[src/rtl/player_input_hub.sv]
// player_input_hub: per-player button conditioning and frame-synchronous command snapshots.
//
// Each raw button bit passes through a 2-flop synchronizer and a debounce counter before it is
// used. Direction is derived from the debounced levels with fixed priority
// up > down > left > right. Fire events come from debounced rising edges and, optionally,
// periodic auto-repeat. Each i_frame_tick captures a snapshot of direction and pending fire.
//
// Ports:
//   clk          system clock
//   rst_n        asynchronous active-low reset
//   i_btn        raw buttons, player p bits [5p+4:5p] = {fire,right,left,down,up}
//   i_frame_tick one-cycle snapshot request
//   o_held       debounced button levels, same layout as i_btn
//   o_dir        latched direction per player (0 up, 1 down, 2 left, 3 right, 4 idle)
//   o_cmd_valid  per-player pulse marking a new snapshot
//   o_fire       per-player fire command pulse, coincident with o_cmd_valid
//   o_led        LED drive, mirrors o_held
module player_input_hub #(
  parameter int unsigned N_PLAYERS       = 2,
  parameter int unsigned DEBOUNCE_CYCLES = 250000,
  parameter int unsigned AUTO_REPEAT     = 1,
  parameter int unsigned REPEAT_CYCLES   = 6250000
) (
  input  logic                   clk,
  input  logic                   rst_n,
  input  logic [5*N_PLAYERS-1:0] i_btn,
  input  logic                   i_frame_tick,
  output logic [5*N_PLAYERS-1:0] o_held,
  output logic [3*N_PLAYERS-1:0] o_dir,
  output logic [N_PLAYERS-1:0]   o_cmd_valid,
  output logic [N_PLAYERS-1:0]   o_fire,
  output logic [5*N_PLAYERS-1:0] o_led
);

  localparam int unsigned NB = 5 * N_PLAYERS;
  localparam int unsigned DW = (DEBOUNCE_CYCLES > 1) ? $clog2(DEBOUNCE_CYCLES) : 1;
  localparam int unsigned RW = $clog2(REPEAT_CYCLES);
  localparam logic [DW-1:0] DbLast  = DW'(DEBOUNCE_CYCLES - 1);
  localparam logic [RW-1:0] RptLast = RW'(REPEAT_CYCLES - 1);
  localparam logic [3*N_PLAYERS-1:0] DirIdle = {N_PLAYERS{3'd4}};

  logic [NB-1:0]                 sync1_q, sync2_q;
  logic [NB-1:0]                 held_q, held_d;
  logic [NB-1:0][DW-1:0]         db_cnt_q, db_cnt_d;
  logic [N_PLAYERS-1:0]          fire_prev_q;
  logic [N_PLAYERS-1:0][RW-1:0]  rpt_q, rpt_d;
  logic [N_PLAYERS-1:0]          pend_q, pend_d;
  logic [3*N_PLAYERS-1:0]        dir_q, dir_d;
  logic [N_PLAYERS-1:0]          valid_q, valid_d;
  logic [N_PLAYERS-1:0]          fire_q, fire_d;

  // Debounce: a bit flips only after DEBOUNCE_CYCLES consecutive cycles of disagreement.
  always_comb begin
    held_d   = held_q;
    db_cnt_d = '0;
    for (int b = 0; b < NB; b++) begin
      if (sync2_q[b] != held_q[b]) begin
        if (db_cnt_q[b] == DbLast) begin
          held_d[b] = ~held_q[b];
        end else begin
          db_cnt_d[b] = db_cnt_q[b] + 1'b1;
        end
      end
    end
  end

  // Fire events, pending flags and frame snapshots.
  always_comb begin
    logic       fire_lvl;
    logic       rise;
    logic       rpt_evt;
    logic       evt;
    logic [4:0] h;
    logic [2:0] dir_c;
    rpt_d   = rpt_q;
    pend_d  = pend_q;
    dir_d   = dir_q;
    valid_d = i_frame_tick ? '1 : '0;
    fire_d  = '0;
    for (int p = 0; p < N_PLAYERS; p++) begin
      h        = held_q[5*p +: 5];
      fire_lvl = h[4];
      rise     = fire_lvl & ~fire_prev_q[p];
      rpt_evt  = 1'b0;
      if (!fire_lvl || rise) begin
        rpt_d[p] = '0;
      end else if (rpt_q[p] == RptLast) begin
        rpt_d[p] = '0;
        rpt_evt  = 1'b1;
      end else begin
        rpt_d[p] = rpt_q[p] + 1'b1;
      end
      evt = rise | ((AUTO_REPEAT != 0) & rpt_evt);

      if (h[0])      dir_c = 3'd0;
      else if (h[1]) dir_c = 3'd1;
      else if (h[2]) dir_c = 3'd2;
      else if (h[3]) dir_c = 3'd3;
      else           dir_c = 3'd4;

      // An event in the tick cycle is held back for the following snapshot.
      if (i_frame_tick) begin
        dir_d[3*p +: 3] = dir_c;
        fire_d[p]       = pend_q[p];
        pend_d[p]       = evt;
      end else begin
        pend_d[p] = pend_q[p] | evt;
      end
    end
  end

  always_ff @(posedge clk or negedge rst_n) begin
    if (!rst_n) begin
      sync1_q     <= '0;
      sync2_q     <= '0;
      held_q      <= '0;
      db_cnt_q    <= '0;
      fire_prev_q <= '0;
      rpt_q       <= '0;
      pend_q      <= '0;
      dir_q       <= DirIdle;
      valid_q     <= '0;
      fire_q      <= '0;
    end else begin
      sync1_q  <= i_btn;
      sync2_q  <= sync1_q;
      held_q   <= held_d;
      db_cnt_q <= db_cnt_d;
      for (int p = 0; p < N_PLAYERS; p++) begin
        fire_prev_q[p] <= held_q[5*p+4];
      end
      rpt_q   <= rpt_d;
      pend_q  <= pend_d;
      dir_q   <= dir_d;
      valid_q <= valid_d;
      fire_q  <= fire_d;
    end
  end

  assign o_held      = held_q;
  assign o_led       = held_q;
  assign o_dir       = dir_q;
  assign o_cmd_valid = valid_q;
  assign o_fire      = fire_q;

endmodule

[config.mk]
export PLATFORM = asap7
export DESIGN_NAME = player_input_hub
export DESIGN_NICKNAME = d
export VERILOG_FILES = /design/src/rtl/player_input_hub.sv
export SDC_FILE = /design/constraint.sdc
export NUM_CORES = 1
export LEC_CHECK = 0
export ABC_AREA = 0
export BUFFER_PORTS_ARGS = -buffer_cell BUFx4_ASAP7_75t_R
export CORE_ASPECT_RATIO = 1.5
export CORE_UTILIZATION = 62
export CORNER = WC
export CTS_CLUSTER_SIZE = 8
export DETAILED_ROUTE_END_ITERATION = 8
export PLACE_DENSITY_LB_ADDON = 0.1
export SLEW_MARGIN = 15
export SYNTH_ARGS = -nofsm -noshare
export SYNTH_HDL_FRONTEND = slang
export SYNTH_SLANG_ARGS = --single-unit
[constraint.sdc]
# times in ps, capacitances in fF
create_clock -name clk -period 600 [get_ports clk]
set_input_delay 0 -clock clk [delete_from_list [all_inputs] [get_ports clk]]
set_output_delay 0 -clock clk [all_outputs]
set_load 1 [all_outputs]
# After elaboration in Yosys (flattened, before gate mapping)
# Index checks and enable logic that the tools add are counted.
[word_totals]
ff_bits = 270
inputBits = 13
out_inout_bits = 30
wordCells = 136
[classes]
n_addsub = 12
eq_ne = 22
n_mux = 41
bitwise = 18
reduce_logical = 14
[ops]
columns = ["operator", "n"]
rows = [
  ["$mux W18", 20],
  ["$add A18 B1 Y18 const B", 10],
  ["$eq A18 B18 Y1 const B", 10],
  ["$mux W23", 4],
  ["$add A23 B1 Y23 const B", 2],
  ["$eq A23 B23 Y1 const B", 2],
  ["$mux W3", 8],
  ["$reduce_and A2 Y1", 10],
  ["$not A1 Y1", 12],
  ["$ne A1 B1 Y1", 10],
  ["$mux W1", 8],
  ["$or A1 B1 Y1", 4],
  ["$and A1 B1 Y1", 2],
  ["$logic_not A1 Y1", 2],
  ["$logic_or A1 B1 Y1", 2],
  ["$mux W2", 1],
]

# Longest topological paths before layout
# Gate-level depths: netlist of the first run.
[logic_depth]
word_depth = 7
mapped_depth = 8
ltp_nobuf = 5

# Least setup slack after synthesis of the first run
# Ideal clock, no wire load.
[synth_timing]
kind = "register to register"
startpoint = "register db_cnt_q[0] (netlist name)"
endpoint = "register db_cnt_q[15] (netlist name)"
setup_time_ps = 34.1
arrival_time_ps = 469.6
path_slack_ps = 96.3
path_stages_with_launch = 6
synth_period_minus_slack_ps = 503.7
path_cell_list = "DFFASRHQNx1 OR5x1 OR4x1 OR5x1 XOR2x2 AND2x2"
[synth_lines]
columns = ["item", "line", "source"]
rows = [
  ["from (decl)", "44", "logic [NB-1:0][DW-1:0] db_cnt_q, db_cnt_d;"],
  ["from (signal assigned)", "128", "db_cnt_q <= db_cnt_d;"],
]

==> run summary, run 1 <==
smallest setup slack after layout: 73.95 ps
largest net degree at the start of global routing: 88
cell-by-cell trace of the critical path: OR5x1, OR4x1, OR5x1, XOR2x2, AND2x2
grt ovf: 0
leakage power: 2.127 uW
H-Tree Depth: 2
highest-utilization routing layer at the global route stage: M3
nature of the critical path startpoint: flip-flop
post-synthesis sequential element count: 269
data arrival time at the worst-slack endpoint: 632 ps
type of the tightest min-delay check: primary input to asynchronous set/reset pin
transition at the pin with the smallest max-transition slack: 254.0 ps
post-layout net count: 1567
cell area after technology mapping: 184.6 um2
result of the run: completed
DRT antenna net count: 0
setup repair after global routing missed its margin: false
Buffers on Ports: 42
element type at the critical path end: flip-flop
part of the Yosys area used for sequential elements: 0.5525
Sw Share: 0.2787
part of the total power dissipated in sequential elements: 0.416
post-place setup slack: 78.95 ps
final wirelength: 2949 um
Syn Area/Cell: 0.1584 um2
Synth top cells by count: 269 x DFFASRHQNx1, 164 x AND3x1, 135 x NAND2x1
aggregate global-route resource usage: 0.09657
final setup violation count: 0
vias in the first global route: 11098
# IOs: 43
crit-path most repeated cell: OR5x1
CTS Buffer Depth: 3
internal power summed over all cells: 437.8 uW
largest fanout on the critical path: 7
most common cell in the netlist: DFFASRHQNx1
fraction of synthesized cell area taken by the top area cell type: 0.5525
Maximum Capacitance Violations: 0
GRT M2 Usage: 0.2125
share of layout cells above drive strength 1: 0.2232
cell type with the highest aggregate area in the netlist: DFFASRHQNx1
part of the total power dissipated in the clock network: 0.510
primary flip-flop cell chosen by synthesis mapping: DFFASRHQNx1
worst clock skew: 10.53 ps
Slew Viols, Final: 0
clock-pin slew of the registers on the worst-case setup and hold paths: 19 ps
M4 Track Usage GR: 0.02010
placeable core region: 291.9 um2
cell at the slowest stage of the critical path: DFFASRHQNx1
Switch Pwr: 170.0 uW
Layout Cell Area excl Fill: 215.3 um2
total inserted antenna cells: 0
fmax: 1.901 GHz
horizontal die dimension: 16.09 um
Unique masters post-synth: 28
Setup CP Type: flip-flop to flip-flop
fillers: 1472
CTS tree: done
Clock Latency Late Sink: 139 ps
area added between synthesis and finish: 16.64%
fraction of the cycle the final worst path needs: 0.8768
half-perimeter wire length of the detailed placement result: 1985 um
die outline area: 372.1 um2
via count: 11724
remaining design rule violation count: 0
library cell used as clock root buffer: BUFx4
worst path required time: 706 ps
DR pass1 iterations: 4
normalized max-slew margin: 0.2062
routing usage on M3: 0.2152
Detailed Route Iter0 Violations: 245
Fin. Hold Viols: 0
pwr dens: 2833 nW/um2
Total Neg Setup Slack: 0 ps
top cells by area, synth: DFFASRHQNx1 55%, AND3x1 7.8%, NAND2x1 6.4%
largest incremental delay on the critical path: 118 ps
clock buffers created by TritonCTS: 39
proportion of register bits with asynchronous set or reset after synthesis: 1.000
clock tree sinks: 269
power share of the combinational group: 0.074
RD Place Congestion: 0.5439
starting utilization of the core area: 0.6323
detail-routed net length per standard cell: 1.726 um
Via-to-Cell Ratio: 6.860
cell count after synthesis: 1165
Period minus WS final: 526.1 ps
wire length of the first global-routing pass: 4944 um
Max rail drop VDD: 0.001437 V
Yosys warnings: 1
number of rows created at floorplan: 77
Area after DPL: 203.1 um2
Die Height: 23.13 um
[path summary, 6_finish.rpt]
| kind | startpoint | slack [ps] | endpoint | cells after the start |
|---|---|---|---|---|
| max | db_cnt_q[0]$_DFF_PN0_ | 74 | db_cnt_q[15]$_DFF_PN0_ | 5 |
| min | rst_n | 20 | db_cnt_q[88]$_DFF_PN0_ | 6 |
| max reg2reg | db_cnt_q[0]$_DFF_PN0_ | 74 | db_cnt_q[15]$_DFF_PN0_ | 5 |
| min reg2reg | sync1_q[3]$_DFF_PN0_ | 64 | sync2_q[3]$_DFF_PN0_ | 1 |
| max in group asynchronous | rst_n | 361 | o_dir[5]$_DFFE_PN1P_ | 7 |
| min in group clk | i_frame_tick | 23 | pend_q[1]$_DFF_PN0_ | 7 |
[per-stage QoR]
| step | cells | power, uW | hold WS [ps] | utilization |
|---|---|---|---|---|
| floorplan | 1433 | 284.7 | -42.84 | - |
| global placement | 1597 | 297.1 | 18.46 | 0.6957 |
| detailed placement | 1597 | 297.5 | 18.59 | 0.6957 |
| CTS | 1706 | 612.3 | 0.06335 | 0.7368 |
| global route | 1709 | 630.9 | 18.13 | 0.7375 |
| finish | 1709 | 609.9 | 20.49 | 0.7375 |
[power groups by stage]
stage               Sequential (uW)  Clock [uW]  Combinational (uW)
floorplan                       258           0                26.7
global placement                259           0                38.5
detailed placement              259           0                38.6
CTS                             254         314                44.6
global route                    254         328                48.5
finish                          254         311                45.4
[per-layer routing]
| metal | wire length, um | up-vias |
|---|---|---|
| M7 | 0 | - |
| M6 | 0 | 0 |
| M5 | 76 | 0 |
| M4 | 237 | 67 |
| M3 | 1598 | 589 |
| M2 | 1037 | 6600 |
| M1 | - | 4468 |
[cell type report]
class                           instances  area, um2  area share
Clock buffer                           42      7.013     0.03258
Inverter                               90      3.937     0.01829
Multi-Input combinational cell        769      75.96      0.3529
Sequential cell                       269      102.0      0.4737
Tap cell                              154      4.491     0.02086
Tie cell                              269      11.77     0.05466
Timing Repair Buffer                  116      10.13     0.04707
[worst max-delay path: cells and delay by family, from the launching register on]
| family | cells | cell delay (ps) |
|---|---|---|
| xor+xnor | 1 | 58 |
| flops | 1 | 118 |
| simple gates | 4 | 318 |
[registers in the layout (all words and copies together) (netlist names)]
register	flops
o_dir	6
sync1_q	10
o_held	10
pend_q	2
o_fire	2
db_cnt_q	180
rpt_q	46
sync2_q	10
o_cmd_valid	1
fire_prev_q	2
[kinds of logic (layout without fill, tap and decap cells)]
group,Yosys count,after routing,share of synthesized area
XOR/XNOR,62,62,0.05411
AND/OR/NAND/NOR,636,636,0.3150
AO/OA/AOI/OAI,71,71,0.04242
other,1,269,0.0002370
flip-flops,269,269,0.5525
buffers and inverters,126,248,0.03571
[placed cells by master (no fill, tap or decap), drive strengths merged, types with 49 or more instances in the layout]
cell / n
AND2: 65
XOR2: 49
INV: 90
DFFASRHQN: 269
OR3: 88
NAND2: 135
BUF: 158
TIEHI: 269
AND3: 165
OR4: 58
[repair_timing]
action / in CTS / in global routing
setup endpoints to repair: 0 / 0
endpoints found under the hold margin: 290 / 3
setup buffers: 0 / 0
hold buffers: 67 / 3
Power figures use the tool's default switching activity.
==> run 2, diff against run 1 <==
- CORE_UTILIZATION: 62 -> 65
- clock period: 600 -> 610 ps (I/O delays scaled with it)
==> run 2 against run 1 <==
Global-route usage is 0.73 points higher; utilization increased by 2.7 points; clock power fell by 2%; critical endpoint unchanged; total power is 1.7% lower; final area about the same; worst hold slack gained 4.6 ps; highest routed layer unchanged; setup slack better by 5.4 ps; sequential share of layout area barely moved.
==> run summary, run 2 (same netlist as run 1, synthesis figures left out) <==
start of the worst register-to-register path: db_cnt_q[0]$_DFF_PN0_ (unchanged)
starting utilization of the core area: 0.6558 (was 0.6323)
detail-routed net length per standard cell: 1.748 um (was 1.726 um)
worst clock skew: 10.67 ps (was 10.53 ps)
number of rows created at floorplan: 76 (was 77)
placeable core region: 281.5 um2 (was 291.9 um2)
M3 Wirelength: 1657 um (was 1598 um)
cell-by-cell trace of the critical path: OR5x1, OR4x1, OR5x1, XOR2x2, AND2x2 (unchanged)
top routing layer used: M5 (unchanged)
reg2reg path depth: 5 (unchanged)
# IOs: 43 (unchanged)
Max rail drop VDD: 0.001250 V (was 0.001437 V)
CTS Buffer Depth: 3 (unchanged)
area added between synthesis and finish: 16.57% (was 16.64%)
leakage power: 2.124 uW (was 2.127 uW)
largest incremental delay on the critical path: 121 ps (was 118 ps)
fillers: 1438 (was 1472)
sum of buffers and inverters on the critical path: 0 (unchanged)
Via-to-Cell Ratio: 6.929 (was 6.860)
clock-pin slew of the registers on the worst-case setup and hold paths: 19 ps (about the same)
data arrival time at the worst-slack endpoint: 638 ps (was 632 ps)
fraction of the cycle the final worst path needs: 0.8700 (was 0.8768)
share of layout cells above drive strength 1: 0.2237 (was 0.2232)
Clock Latency Late Sink: 139 ps (about the same)
setup repair after global routing missed its margin: false (unchanged)
RD Place Congestion: 0.5621 (was 0.5439)
fmax: 1.884 GHz (was 1.901 GHz)
highest-count cells in the layout ignoring fill and taps: 269 x DFFASRHQNx1, 269 x TIEHIx1, 164 x AND3x1, 135 x NAND2x1, 90 x INVx1 (unchanged)
Setup crit end: db_cnt_q[15]$_DFF_PN0_ (unchanged)
Die Height: 22.64 um (was 23.13 um)
registers with the most flip-flops: db_cnt_q: 180 flops, rpt_q: 46 flops (unchanged)
clock tree sinks: 269 (unchanged)
vias in the first global route: 11116 (was 11098)
result of the run: completed (unchanged)
Buffers on Ports: 42 (unchanged)
length of routed M4 wiring: 255 um (was 237 um)
H-Tree Depth: 2 (unchanged)
DRT antenna net count: 0 (unchanged)
library cell used as clock root buffer: BUFx4 (unchanged)
area taken by flip-flops and latches: 102.0 um2 (unchanged)
FF-to-FF End: db_cnt_q[15]$_DFF_PN0_ (unchanged)
worst path required time: 717 ps (was 706 ps)
Top reg by flops: db_cnt_q (unchanged)
via count: 11835 (was 11724)
r2r setup slk: 79 ps (was 74 ps)
start point of the critical path: db_cnt_q[0]$_DFF_PN0_ (unchanged)
final wirelength: 2986 um (was 2949 um)
crit-path most repeated cell: OR5x1 (unchanged)
element type at the critical path end: flip-flop (unchanged)
normalized max-slew margin: 0.2456 (was 0.2062)
Largest register FFs: 180 (unchanged)
nature of the critical path startpoint: flip-flop (unchanged)
total inserted antenna cells: 0 (unchanged)
path length in cells of the critical path: 5 (unchanged)
Total Neg Setup Slack: 0 ps (unchanged)
cell at the slowest stage of the critical path: DFFASRHQNx1 (unchanged)
final standard cell utilization of the core: 0.7644 (was 0.7375)
pwr dens: 2787 nW/um2 (was 2833 nW/um2)
CTS tree: done (unchanged)
total routed wire length on the M2 layer: 990 um (was 1037 um)
half-perimeter wire length of the detailed placement result: 2027 um (was 1985 um)
Detailed Route Iter0 Violations: 205 (was 245)
wire length of the first global-routing pass: 5013 um (was 4944 um)
Maximum Capacitance Violations: 0 (unchanged)
die outline area: 356.7 um2 (was 372.1 um2)
DR pass1 iterations: 5 (was 4)
final setup violation count: 0 (unchanged)
combined area of the multi-input logic cells: 75.96 um2 (unchanged)
grt ovf: 0 (unchanged)
type of the tightest min-delay check: primary input to asynchronous set/reset pin (unchanged)
transition at the pin with the smallest max-transition slack: 241.4 ps (was 254.0 ps)
post-layout net count: 1568 (was 1567)
Fin. Hold Viols: 0 (unchanged)
Period minus WS final: 530.7 ps (was 526.1 ps)
largest net degree at the start of global routing: 74 (was 88)
clock buffers created by TritonCTS: 39 (unchanged)
Top delay family on crit path: simple AND/OR/NAND/NOR gates (unchanged)
Slew Viols, Final: 0 (unchanged)
aggregate global-route resource usage: 0.1039 (was 0.09657)
largest fanout on the critical path: 7 (unchanged)
remaining design rule violation count: 0 (unchanged)
Setup CP Type: flip-flop to flip-flop (unchanged)
horizontal die dimension: 15.76 um (was 16.09 um)
-- run 2: cell types whose count changed in the layout (fill, tap and decap cells not counted), sizes merged --
cell | previous run | this run
BUF | 158 | 159
-- run 2: how the worst min path moves through the flow --
stage / end / startpoint / depth (start not counted) / slack, ps
after global placement: sync1_q[0]$_DFF_PN0_ / i_btn[0] / 1 / 19
final: rpt_q[7]$_DFF_PN0_ / rst_n / 6 / 25
after global routing: pend_q[1]$_DFF_PN0_ / i_frame_tick / 7 / 19
after floorplan: o_dir[2]$_DFFE_PN1P_ / rst_n / 0 / -43
after detailed placement: sync1_q[0]$_DFF_PN0_ / i_btn[0] / 1 / 19
after CTS: rpt_q[6]$_DFF_PN0_ / rst_n / 5 / 0.1
-- run 2: tightest hold or removal path: cells and delay by family --
kind | cells | cell delay, ps
buf+inv | 6 | 206
-- run 2: routing by layer --
metal | global-route usage | vias to the layer above
M1 | - | 4470
M2 | 0.2221 | 6699
M3 | 0.2340 | 594
M4 | 0.02447 | 72
M5 | 0.02660 | 0
M6 | 0 | 0
M7 | 0 | -
-- run 2: metrics by stage --
stage          area (um2)  worst slack (ps)  hold slack [ps]  std cells  power, uW
2_1_floorplan       196.3             106.3           -42.84       1433      280.0
3_5_place_dp        202.9             86.14            18.58       1595      292.6
6_report            215.1             79.31            25.04       1708      599.5
5_1_grt             215.1             71.80            19.42       1708      620.1
4_1_cts             214.9             81.30           0.1351       1705      601.1
3_3_place_gp        202.9             92.35            18.51       1595      292.2
-- run 2: layout make-up --
cell class                 count  share of cell area
tap                          152             0.02060
inverter                      90             0.01830
sequential                   269              0.4740
timing repair buffer         117             0.04676
tie                          269             0.05469
clock buffer                  42             0.03260
multi-input combinational    769              0.3531
-- run 2: repair_timing --
item / CTS / global route
setup buffers: 0 / 0
hold buffers: 68 / 3
endpoints found under the hold margin: 290 / 4
-- run 2: where the power goes --
group	total [uW]	leakage, uW	switching [uW]	internal, uW
Sequential	250	0.507	6.68	242
Combinational	44.6	1.49	27.0	16.2
Clock	305	0.131	133	172
